## config.mk

```make
export PLATFORM = ihp-sg13g2
export DESIGN_NAME = modrm_disp_fetch
export DESIGN_NICKNAME = d
export VERILOG_FILES = /design/src/rtl/modrm_disp_fetch.sv
export SDC_FILE = /design/constraint.sdc
export NUM_CORES = 1
export LEC_CHECK = 0
export BUFFER_PORTS_ARGS = -buffer_cell sg13g2_buf_2
export CORE_MARGIN = 35
export CORE_UTILIZATION = 45
export CTS_CLUSTER_DIAMETER = 30
export DETAILED_ROUTE_END_ITERATION = 10
export PLACE_DENSITY = 0.72
export SYNTH_ARGS = -nofsm -noshare
export SYNTH_HDL_FRONTEND = slang
export SYNTH_SLANG_ARGS = --single-unit
```

## constraint.sdc

```tcl
create_clock -name clk_i -period 1.4 [get_ports clk_i]
set_input_delay 0.14 -clock clk_i [delete_from_list [all_inputs] [get_ports clk_i]]
set_output_delay 0.14 -clock clk_i [all_outputs]
set_load 0.01 [all_outputs]
```

## src/rtl/modrm_disp_fetch.sv

```systemverilog
// ModR/M + displacement fetch FSM feeding 8088 EA generation.
// Optional MODRM_DISP_LEN_EN exposes the fetched displacement length on disp_len_o.
module modrm_disp_fetch (
  input  logic        clk_i,
  input  logic        rst_n_i,
  input  logic        start_i,
  input  logic        flush_i,
  input  logic [7:0]  in_byte_i,
  input  logic        in_valid_i,
  output logic        in_ready_o,
  output logic [1:0]  mod_o,
  output logic [2:0]  reg_o,
  output logic [2:0]  rm_o,
  output logic [15:0] disp_o,
  output logic        ea_direct_o,
  output logic        reg_mode_o,
`ifdef MODRM_DISP_LEN_EN
  output logic [1:0]  disp_len_o,
`endif
  output logic        out_valid_o,
  input  logic        out_ready_i
);

  typedef enum logic [2:0] {IDLE, MODRM, DISP_LO, DISP_HI, DONE} state_e;

  state_e      state_q, state_d;
  logic [1:0]  mod_q, mod_d;
  logic [2:0]  reg_q, reg_d;
  logic [2:0]  rm_q, rm_d;
  logic [15:0] disp_q, disp_d;
  logic [1:0]  len_now;

  // Displacement byte count implied by a ModR/M byte.
  always_comb begin
    len_now = 2'd0;
    case (in_byte_i[7:6])
      2'b00:   len_now = (in_byte_i[2:0] == 3'b110) ? 2'd2 : 2'd0;
      2'b01:   len_now = 2'd1;
      2'b10:   len_now = 2'd2;
      default: len_now = 2'd0;
    endcase
  end

  always_comb begin
    state_d = state_q;
    mod_d   = mod_q;
    reg_d   = reg_q;
    rm_d    = rm_q;
    disp_d  = disp_q;
    if (flush_i) begin
      state_d = IDLE;
    end else begin
      case (state_q)
        IDLE: if (start_i) state_d = MODRM;
        MODRM: if (in_valid_i) begin
          mod_d   = in_byte_i[7:6];
          reg_d   = in_byte_i[5:3];
          rm_d    = in_byte_i[2:0];
          disp_d  = 16'h0000;
          state_d = (len_now == 2'd0) ? DONE : DISP_LO;
        end
        DISP_LO: if (in_valid_i) begin
          disp_d[7:0] = in_byte_i;
          // Only mod=01 carries a single (sign-extended) byte; everything else here is disp16.
          if (mod_q == 2'b01) begin
            disp_d[15:8] = {8{in_byte_i[7]}};
            state_d      = DONE;
          end else begin
            state_d = DISP_HI;
          end
        end
        DISP_HI: if (in_valid_i) begin
          disp_d[15:8] = in_byte_i;
          state_d      = DONE;
        end
        DONE: if (out_ready_i) state_d = start_i ? MODRM : IDLE;
        default: state_d = IDLE;
      endcase
    end
  end

  always_ff @(posedge clk_i or negedge rst_n_i) begin
    if (!rst_n_i) begin
      state_q <= IDLE;
      mod_q   <= 2'b00;
      reg_q   <= 3'b000;
      rm_q    <= 3'b000;
      disp_q  <= 16'h0000;
    end else begin
      state_q <= state_d;
      mod_q   <= mod_d;
      reg_q   <= reg_d;
      rm_q    <= rm_d;
      disp_q  <= disp_d;
    end
  end

`ifdef MODRM_DISP_LEN_EN
  logic [1:0] len_q;
  always_ff @(posedge clk_i or negedge rst_n_i) begin
    if (!rst_n_i)
      len_q <= 2'd0;
    else if (!flush_i && state_q == MODRM && in_valid_i)
      len_q <= len_now;
  end
  assign disp_len_o = len_q;
`endif

  assign in_ready_o  = (state_q == MODRM) || (state_q == DISP_LO) || (state_q == DISP_HI);
  assign out_valid_o = (state_q == DONE);
  assign mod_o       = mod_q;
  assign reg_o       = reg_q;
  assign rm_o        = rm_q;
  assign disp_o      = disp_q;
  assign ea_direct_o = (mod_q == 2'b00) && (rm_q == 3'b110);
  assign reg_mode_o  = (mod_q == 2'b11);

endmodule

```

==> results.md, run 1 <==
- In this run, distinct cell masters in the synthesized netlist total 27.
- The net count reported at finish is 187.
- The pin count of the biggest net entering global routing is 9.
- The clock reaches the later pin of the worst-skew pair after 0.20 ns.
- The die width is 143 um.
- The kind of start point of the critical path is a flop.
- The first-pass detailed-route iteration total is 4.
- The critical path start-end classification is reg -> reg.
- The number of max-cap violations is 0.
- For this design the top-level I/O count stands at 42.
- The multi-input combinational cells in the finished layout cover a total of 907 sq um.
- The number of setup violations in the final report is 0.
- The total die area is 20400 sq um.
- Once the floorplan was initialized, standard cells occupied 48.2% of the core.
- Of the available clock period, the critical path in the final layout requires 81.4%.
- The leakage power figure is 149 nW.
- The final-layout fill cell count is 256.
- In this run the clock root is driven by a sg13g2_buf_4.
- The worst hold slack is 0.0912 ns.
- The biggest fanout along the worst timing path is 8.
- Global routing used 3.54% of the available tracks across all layers.
- The routed design has 5.31 mm of wire.
- The worst-case clock skew is 0.00588 ns.
- The via count of the first global-routing pass was 1078.
- In this run the register-to-register setup slack is 0.26 ns.
- The flop and latch count out of synthesis is 27.
- The worst register-to-register path ends at disp_o[15].
- The initial antenna violation count is 0.
- The area growth from synthesis to layout is 18.4%.
- The relative slew slack is 91.1%.
- After clock tree synthesis, the clock-pin slew on the worst setup and hold paths is 0.05 ns.
- The global placer's final weighted congestion is 0.542.
- The placeable core area is 4930 sq um.
- The deepest level of the CTS H-tree is 2.
- Of the cells placed in the final design, the portion with a size suffix greater than 1 is 30.2%.
- In this run the worst setup path begins at state_q[1].
- Data on the critical path is required at its endpoint by 1.48 ns.
- The post-cts gate resize count is 0.
- The detail-routed via count per cell is 6.16.
- The number of nets in the synthesized netlist is 135.
- The worst min-delay path category is in -> reg.
- Sequential cells were found to cover 55.6% of the synthesized design area.
- Clock tree synthesis found a total of 27 sinks.
- For this run, the number of Yosys warnings is 1.
- The number of antenna cells inserted is 0.
- Across the placement rows, the number of tap cells is 0.
- For the pin with the worst max-slew slack, the measured transition is 0.223 ns.
- The count of buffers added on input and output ports is 41.
- The final global-route overflow total is 0.
- STA classifies the critical path endpoint as a flop.
- The die boundary height is 143 um.
- The max-fanout violation count is 0.
- The via count is 1060.
- TritonCTS built the clock tree.
- Buffers inserted to repair hold after CTS numbered 0.
- The final-report max-slew violation count is 0.
- The hold violation count in the final report is 0.
- The maximum clock frequency is 0.878 GHz.
- In this run the critical register-to-register path is launched from state_q[1].
- In the routed design, unresolved DRC markers number 0.
- The remaining number of nets flagged by the antenna check after routing is 0.
- Synthesis produced a netlist whose cell count is 121.
- The buffer levels on the longest clock path is 2.
- Setup repair after global routing left no endpoint under its margin.
- The number of violations reported at the end of detailed-routing iteration 0 is 55.
- In this run, CTS created clock tree buffers numbering 5.
- Measured in cells, the most critical reg-to-reg path has a length of 5.
- The number of setup buffers added after CTS is 0.
- In this run the worst setup path terminates at disp_o[15].
- The power density over the cells is 963 nW/um^2.
- The wire-length estimate of the detail-placed layout is 4.40 mm.
- Dividing the detail-routed wire length by the instance count gives 30.8 um.
- After synthesis the cells add up to 2380 sq um.
- STA puts the critical path data arrival time at 1.22 ns.
- The register area is 1320 sq um.
- In this run the core area contains 18 standard-cell rows.
- VDD sags by at most 7.71 mV.
- The global-route wire length before repair is 7.63 mm.
- The worst path in the final design needs a cycle of 1.14 ns, including I/O delays and setup.
- The total negative setup slack is 0 ns.
- After synthesis, the mean cell area works out to 19.6 sq um.
- The flow ran to the end, and the final reports show no timing, DRC or antenna violations.
-- area by class of cell --
type                    count  share of cell area [%]
flip-flops and latches     27                    47.0
multi-input cells          77                    32.2
repair buffers             51                    15.9
inverters                  11                    2.13
clock inverters             1                   0.193
clock buffers               5                    2.58
-- cells in the final DEF, fill, tap and decap left out, types with 2 or more instances in the layout --
cell type | synthesis | final
sg13g2_a21o_1 | 8 | 8
sg13g2_a21oi_1 | 2 | 2
sg13g2_and2_1 | 3 | 3
sg13g2_buf_1 | 1 | 9
sg13g2_buf_2 | 2 | 42
sg13g2_buf_4 | 1 | 5
sg13g2_dfrbpq_1 | 27 | 27
sg13g2_inv_1 | 11 | 12
sg13g2_mux2_1 | 17 | 17
sg13g2_nand2_1 | 9 | 9
sg13g2_nand2b_1 | 4 | 4
sg13g2_nand3b_1 | 2 | 2
sg13g2_nor2_1 | 6 | 6
sg13g2_nor2b_1 | 2 | 2
sg13g2_nor3_1 | 2 | 2
sg13g2_nor3_2 | 2 | 2
sg13g2_o21ai_1 | 11 | 11
-- layer usage --
metal / vias up / track usage, % / routed length, um
Metal2: 507 / 8.90 / 2900
Metal5: - / 0 / 0
Metal1: 531 / - / -
Metal3: 22 / 5.59 / 2350
Metal4: 0 / 0 / 59
-- how the worst min path moves through the flow --
stage,cells after the start,startpoint,end,slack (ns)
after floorplan,1,flush_i,state_q[0],0.20
after global placement,2,disp_o[0],disp_o[0],0.29
after detailed placement,2,disp_o[4],disp_o[4],0.29
after CTS,2,flush_i,state_q[0],0.08
after global routing,2,flush_i,state_q[0],0.08
final,2,flush_i,state_q[0],0.09
-- cells by family (layout without fill, tap and decap cells) --
group | after synthesis | after routing | share of synthesized area [%]
compound gates | 22 | 22 | 9.69
buf+inv | 17 | 68 | 6.18
flops | 27 | 27 | 55.6
mux | 18 | 18 | 13.8
simple gates | 37 | 37 | 14.7
-- sequential cells by signal (all words and copies together) (netlist names) --
name	count
reg_o	3
mod_o	2
state_q	3
disp_o	16
rm_o	3
-- report_power, final --
part	switching, mW	total, mW	internal, mW
Clock	0.155	0.290	0.134
Sequential	0.125	1.62	1.50
Combinational	0.381	0.795	0.414
Total	0.661	2.71	2.05
-- synth_stat cells, drive strengths merged --
master / number / area [sq um]
a21o: 8 / 102
a21oi: 2 / 18.1
a22oi: 1 / 10.8
and2: 3 / 27.2
and3: 1 / 12.7
buf: 6 / 87.1
dfrbpq: 27 / 1320
inv: 11 / 59.9
mux2: 18 / 328
nand2: 9 / 65.3
nand2b: 5 / 50.8
nand3b: 2 / 25.4
nand4: 1 / 10.9
nor2: 6 / 43.5
nor2b: 2 / 18.1
nor3: 4 / 50.8
nor4: 1 / 10.9
o21ai: 11 / 99.8
or2: 2 / 20.0
or3: 1 / 12.7
-- worst max-delay path, stage by stage, from the launching register on --
cell and delay (ns):
sg13g2_dfrbpq_1 0.25, sg13g2_nor2_1 0.12, sg13g2_nor2_1 0.10, sg13g2_nand4_1 0.17, sg13g2_buf_1 0.22, sg13g2_mux2_1 0.18
-- stage by stage --
stage	area (sq um)	setup WS [ns]	utilization [%]	power (mW)	std cells
floorplan	2380	0.372	-	2.06	121
finish	2810	0.261	57.1	2.71	172
global route	2810	0.130	57.1	2.86	172
CTS	2810	0.258	57.1	2.75	172
detailed placement	2740	0.288	55.5	2.46	166
global placement	2740	0.326	55.5	2.44	166
Power figures use the tool's default switching activity.
==> run 2: changes to the inputs <==
==> constraint.sdc (replaced) <==
create_clock -name clk_i -period 1.15 [get_ports clk_i]
set_input_delay 0.115 -clock clk_i [delete_from_list [all_inputs] [get_ports clk_i]]
set_output_delay 0.115 -clock clk_i [all_outputs]
set_load 0.01 [all_outputs]
==> results.md, run 2 (synthesis gave the netlist of run 1 again) <==
- The pin count of the biggest net entering global routing is 9.
- Clock skew on the completed layout was measured at 0.00551 ns.
- The relative slew slack is 90.7%.
- The terminus of the critical flop-to-flop path is state_q[2].
- The worst register-to-register path has a depth of 5.
- 42 I/O pins were placed.
- The root cell of the clock tree is sg13g2_buf_4.
- The final global-route overflow total is 0.
- The net count reported at finish is 190.
- The via count is 1023.
- The estimated wirelength of the detail-placed design is 4.50 mm.
- Measured on the finished design, the core utilization comes to 57.5%.
- The family with the most delay on the worst path is multiplexers.
- The post-CTS setup-driven buffer insertion count is 0.
- In this run the critical register-to-register path is launched from state_q[2].
- The stage delay of the slowest cell on the critical path is 0.22 ns.
- After clock tree synthesis, the clock-pin slew on the worst setup and hold paths is 0.05 ns.
- The initial antenna violation count is 0.
- IR analysis of the VDD net gives a maximum drop of 6.42 mV.
- The biggest fanout along the worst timing path is 5.
- In this run the most critical hold path is launched from flush_i.
- The kind of start point of the critical path is a flop.
- The average detailed-routed wire length per instance is 31.0 um.
- Measured along the y axis, the die boundary spans 143 um.
- The die width is 143 um.
- The detailed-route DRC error count is 0.
- The placeable core area is 4930 sq um.
- Counting instances, the worst hold path has a depth of 2.
- Using the TritonRoute via totals, the vias-per-cell ratio works out to 5.85.
- The max-fanout violation count came to 0.
- The critical path goes through buf_1, mux2_2, mux2_1, or3_1, o21ai_1.
- The number of port buffers is 41.
- The tree built by TritonCTS fans out to 27 sinks.
- For the final routed database, the setup TNS stands at 0 ns.
- After clock tree synthesis, the flow added hold-fix buffers numbering 0.
- The later pin in the worst-skew pair is clocked with a latency of 0.20 ns.
- The slowest stage of the critical path is the sg13g2_dfrbpq_1 cell.
- Setup repair after global routing left no endpoint under its margin.
- The category of the worst setup path capture point is a flop.
- The path with the worst hold slack has its endpoint at state_q[0].
- Summed over all cells, the static leakage comes to 148 nW.
- The total die area is 20400 sq um.
- The count of nets left with antenna violations once routing finished came out at 0.
- Fill cells in the final layout number 258.
- Setup violations remaining at the end of the flow were counted as 0.
- For the pin with the worst max-slew slack, the measured transition is 0.232 ns.
- The number of violations reported at the end of detailed-routing iteration 0 is 45.
- From synthesis to final layout, the design area changed by 19.3%.
- The power density over the cells is 1170 nW/um^2.
- The clock period minus worst slack is 1.06 ns.
- For this floorplan the total number of well-tap instances is 0.
- The H-tree was split into 2 levels.
- The clock tree from TritonCTS is done.
- The worst endpoint data arrival time is 1.12 ns.
- The critical path start-end classification is reg -> reg.
- The data required time at the worst endpoint is 1.22 ns.
- The worst min-delay path category is in -> reg.
- The total global routing track utilization is 3.70%.
- The tool flagged a number of max-cap violations equal to 0.
- Static timing analysis puts the maximum clock frequency at 0.947 GHz.
- The congestion estimate from routability-driven global placement came to 0.541.
- The area occupied by multi-input gates is 907 sq um.
- Timing analysis after detailed placement gives a worst setup slack of 0.121 ns.
- The most common cell after layout, fill and taps aside is sg13g2_buf_2.
- The hold violation count in the final report is 0.
- The flip-flop count of the largest register, all copies and words added is 16.
- In this run the deepest clock path goes through 2 buffers.
- The number of antenna cells inserted is 0.
- Gates resized during post-CTS repair numbered 0.
- The post-route netlist has 29.7% of its cells at a drive strength greater than 1.
- The top cell types in the final layout, fill and taps aside, are sg13g2_buf_2 (42), sg13g2_dfrbpq_1 (27), sg13g2_mux2_1 (17), sg13g2_inv_1 (12), sg13g2_buf_1 (12).
- The first global-routing pass estimated 8.11 mm of wire.
- The final-report max-slew violation count is 0.
- The worst path meets setup with 0.0944 ns of slack.
- Across all register-to-register paths, the minimum setup slack is 0.09 ns.
- The number of buffers created by CTS is 5.
- The sequential cells in the finished layout cover a total of 1320 sq um.
- The flow ran to the end, and the final reports show no timing, DRC or antenna violations.
- After detailed routing, the total wire length is 5.42 mm.
- After layout, the worst path uses 91.8% of the clock period.
- Together, buffers and inverters on the worst path number 1.
- The via count of the first global-routing pass is 1139.
- The number of rows created at floorplan is 18.
- The initial utilization of the core area, before any placement, comes to 48.2%.
- The first-pass detailed-route iteration total is 4.
- The worst hold slack is 0.0564 ns.
[run 2: cell types whose count changed in the layout (fill, tap and decap cells not counted)]
| cell | delta |
|---|---|
| sg13g2_buf_1 | +3 |
[run 2: layout make-up]
class                           count  area share, %
Multi-Input combinational cell     77           32.0
Timing Repair Buffer               54           16.5
Clock inverter                      1          0.192
Clock buffer                        5           2.56
Sequential cell                    27           46.6
Inverter                           11           2.11
[run 2: where the power goes]
part           total [mW]  internal (mW)  switching, mW
combinational       0.982          0.511          0.471
clock               0.358          0.164          0.195
sequential           1.98           1.82          0.154
[run 2: per-layer routing]
layer   global-route usage [%]  share of wire (%)  vias to the layer above  wire length, um
Metal1                       -                  -                      535                -
Metal5                       0                  0                        -                0
Metal2                    9.46                 57                      475             3080
Metal4                       0                1.2                        0               65
Metal3                    5.73                 42                       13             2280
[run 2: worst max-delay path by stage]
| stage | from | end | slack (ns) | cells past startpoint |
|---|---|---|---|---|
| global route | state_q[2] | disp_o[14] | 0.008 | 5 |
| global placement | flush_i | disp_o[6] | 0.15 | 6 |
| detailed placement | state_q[2] | state_q[2] | 0.12 | 5 |
| CTS | state_q[2] | state_q[2] | 0.1 | 5 |
| finish | state_q[2] | state_q[2] | 0.09 | 5 |
| floorplan | state_q[2] | disp_o[7] | 0.12 | 6 |
[run 2: metrics by stage]
step                instances  area, sq um  power [mW]
global route              175         2840        3.51
global placement          169         2760        2.97
detailed placement        169         2760        3.01
floorplan                 121         2380        2.51
CTS                       175         2840        3.37
finish                    175         2840        3.32
[run 2: worst reg2reg max path, stage by stage (launching register included)]
cell and delay [ns]:
sg13g2_dfrbpq_1 0.22, sg13g2_buf_1 0.14, sg13g2_mux2_2 0.20, sg13g2_mux2_1 0.16, sg13g2_or3_1 0.15, sg13g2_o21ai_1 0.04
==> run 3: changes to the inputs <==
--- a/config.mk
+++ b/config.mk
@@ -10,7 +10,7 @@
 export CORE_UTILIZATION = 45
 export CTS_CLUSTER_DIAMETER = 30
 export DETAILED_ROUTE_END_ITERATION = 10
-export PLACE_DENSITY = 0.72
+export PLACE_DENSITY_LB_ADDON = 0.2
 export SYNTH_ARGS = -nofsm -noshare
 export SYNTH_HDL_FRONTEND = slang
 export SYNTH_SLANG_ARGS = --single-unit
==> constraint.sdc (replaced) <==
create_clock -name clk_i -period 1.15 [get_ports clk_i]
set_input_delay 0.115 -clock clk_i [delete_from_list [all_inputs] [get_ports clk_i]]
set_output_delay 0.115 -clock clk_i [all_outputs]
set_load 0.005 [all_outputs]
==> results.md, run 3 (synthesis gave the netlist of run 1 again) <==
- The final global-route overflow total is 0.
- Measured along the x axis, the die boundary spans 143 um.
- The worst pin sits at a relative slew slack of 91.1%.
- The root cell of the clock tree is sg13g2_buf_4.
- The number of antenna diodes in the final layout is 0.
- In the final layout, flip-flops and latches occupy 1320 sq um.
- Of the cells placed in the final design, the portion with a size suffix greater than 1 is 29.7%.
- In the routed layout, each cell is associated on average with a via count of 5.66.
- The number of violations reported at the end of detailed-routing iteration 0 is 39.
- The stage delay of the slowest cell on the critical path is 0.25 ns.
- The most common cell after layout, fill and taps aside is sg13g2_buf_2.
- The estimated wirelength of the detail-placed design is 4.24 mm.
- The signal on the critical path passes through nor2_1, nor2_1, nand4_1, buf_1, mux2_1.
- The longest clock path from root to sink contains 2 buffers.
- For the pin with the worst max-slew slack, the measured transition is 0.224 ns.
- After filler insertion, the fill cell instance count of the layout stands at 274.
- The post-CTS setup-driven buffer insertion count is 0.
- The first global-routing pass estimated 7.44 mm of wire.
- The die boundary height is 143 um.
- The run finished with clean final reports.
- The register with the most flip-flops in the layout has 16 of them.
- The routed layout has 990 vias.
- Summing all multi-input logic gate instances after layout gives 907 sq um.
- The maximum clock frequency is 0.988 GHz.
- The worst min-delay path category is in -> reg.
- Across the run, the number of max-cap violations was 0.
- In the layout the commonest cells are sg13g2_buf_2 (42), sg13g2_dfrbpq_1 (27), sg13g2_mux2_1 (17), sg13g2_inv_1 (12), sg13g2_buf_1 (12).
- The share of the clock period used by the worst path is 88.0%.
- The hold violation count in the final report is 0.
- The clock tree from TritonCTS is done.
- The worst endpoint data arrival time is 1.09 ns.
- The most frequent cell on the critical path is sg13g2_nor2_1.
- In the final design database the tool counted 190 nets.
- The final-report max-slew violation count is 0.
- The flow inserted 0 tap cells.
- After clock tree synthesis, the clock-pin slew on the worst setup and hold paths is 0.05 ns.
- The leakage power figure is 146 nW.
- The category of the worst setup path capture point is a flop.
- The initial standard-cell utilization of the core is 48.2%.
- The number of setup violations in the final report is 0.
- Post-CTS repair changed the size of 0 cells.
- The floorplan has 18 rows.
- The first-pass detailed-route iteration total is 4.
- The final wirelength is 5.06 mm.
- The highest ir drop seen on vdd is 12.3 mV.
- Across every metal layer, demand over resource in global routing totals 3.40%.
- The region available for standard cell placement spans 4930 sq um.
- The number of buffers created by CTS is 5.
- The global placer's final weighted congestion is 0.515.
- Entering global routing, the biggest net connects 9 pins.
- The data required time at the worst endpoint is 1.23 ns.
- The count of hold buffers inserted by post-cts repair is 0.
- The total I/O pin count is 42.
- The remaining number of nets flagged by the antenna check after routing is 0.
- The area growth from synthesis to layout is 19.3%.
- The clock latency on the worst-skew pair is 0.19 ns.
- The critical path in this run is classified as reg -> reg.
- The detailed-route DRC error count is 0.
- The average detailed-routed wire length per instance is 28.9 um.
- Setup repair after global routing left no endpoint under its margin.
- The slowest library cell on the worst path is sg13g2_dfrbpq_1.
- Power spread over the standard cell area amounts to 1130 nW/um^2.
- Final hold analysis gives a worst-case slack of 0.0681 ns.
- The initial antenna violation count came to 0.
- Along the worst path, the maximum fanout reaches 6.
- The clock period minus worst slack is 1.01 ns.
- The deepest level of the CTS H-tree is 2.
- The die covers 20400 sq um.
- Adding up every negative setup slack in the final design gives 0 ns.
- For the final database, setup skew stands at 0.00269 ns.
- For this design, the sink count on the clock tree is 27.
- The max-fanout violation count is 0.
- During placement, the flow inserted port buffers numbering 41.
- The worst setup path is launched from a flop.
- The via count of the first global-routing pass is 1109.
[run 3: report_power, final]
part / switching [mW] / total [mW] / internal, mW
logic: 0.386 / 0.895 / 0.509
clock network: 0.184 / 0.347 / 0.163
registers: 0.145 / 1.97 / 1.83
[run 3: final cells by class]
class | instances | share of cell area, %
Sequential cell | 27 | 46.6
Inverter | 11 | 2.11
Timing Repair Buffer | 54 | 16.5
Clock buffer | 5 | 2.56
Multi-Input combinational cell | 77 | 32.0
Clock inverter | 1 | 0.192
[run 3: layer usage]
layer / vias up / track usage [%] / wire, um
Metal1: 539 / - / -
Metal5: - / 0 / 0
Metal3: 0 / 6.03 / 2430
Metal2: 451 / 7.75 / 2630
Metal4: 0 / 0 / 0
[run 3: stage by stage]
| stage | instances | power [mW] | setup WS (ns) | area, sq um | util, % |
|---|---|---|---|---|---|
| after floorplan | 121 | 2.43 | 0.122 | 2380 | - |
| after global placement | 169 | 2.91 | 0.125 | 2760 | 55.9 |
| after detailed placement | 169 | 2.92 | 0.116 | 2760 | 55.9 |
| after CTS | 175 | 3.27 | 0.132 | 2840 | 57.5 |
| after global routing | 175 | 3.40 | 0.0548 | 2840 | 57.5 |
| final | 175 | 3.21 | 0.138 | 2840 | 57.5 |
[run 3: path summary, 6_finish.rpt]
check,startpoint,to,slack (ns),cells after the start
max reg2reg,state_q[1],disp_o[13],0.14,5
max,state_q[1],disp_o[13],0.14,5
min in group asynchronous,rst_n_i,disp_o[10],0.15,1
min reg2reg,disp_o[6],disp_o[6],0.30,2
max in group asynchronous,rst_n_i,disp_o[1],0.70,2
min,flush_i,state_q[0],0.07,2
[run 3: critical path, delay by kind of cell, from the launching register on]
family,cells,cell delay (ns)
simple gates,3,0.31
mux,1,0.17
buf+inv,1,0.18
flops,1,0.25
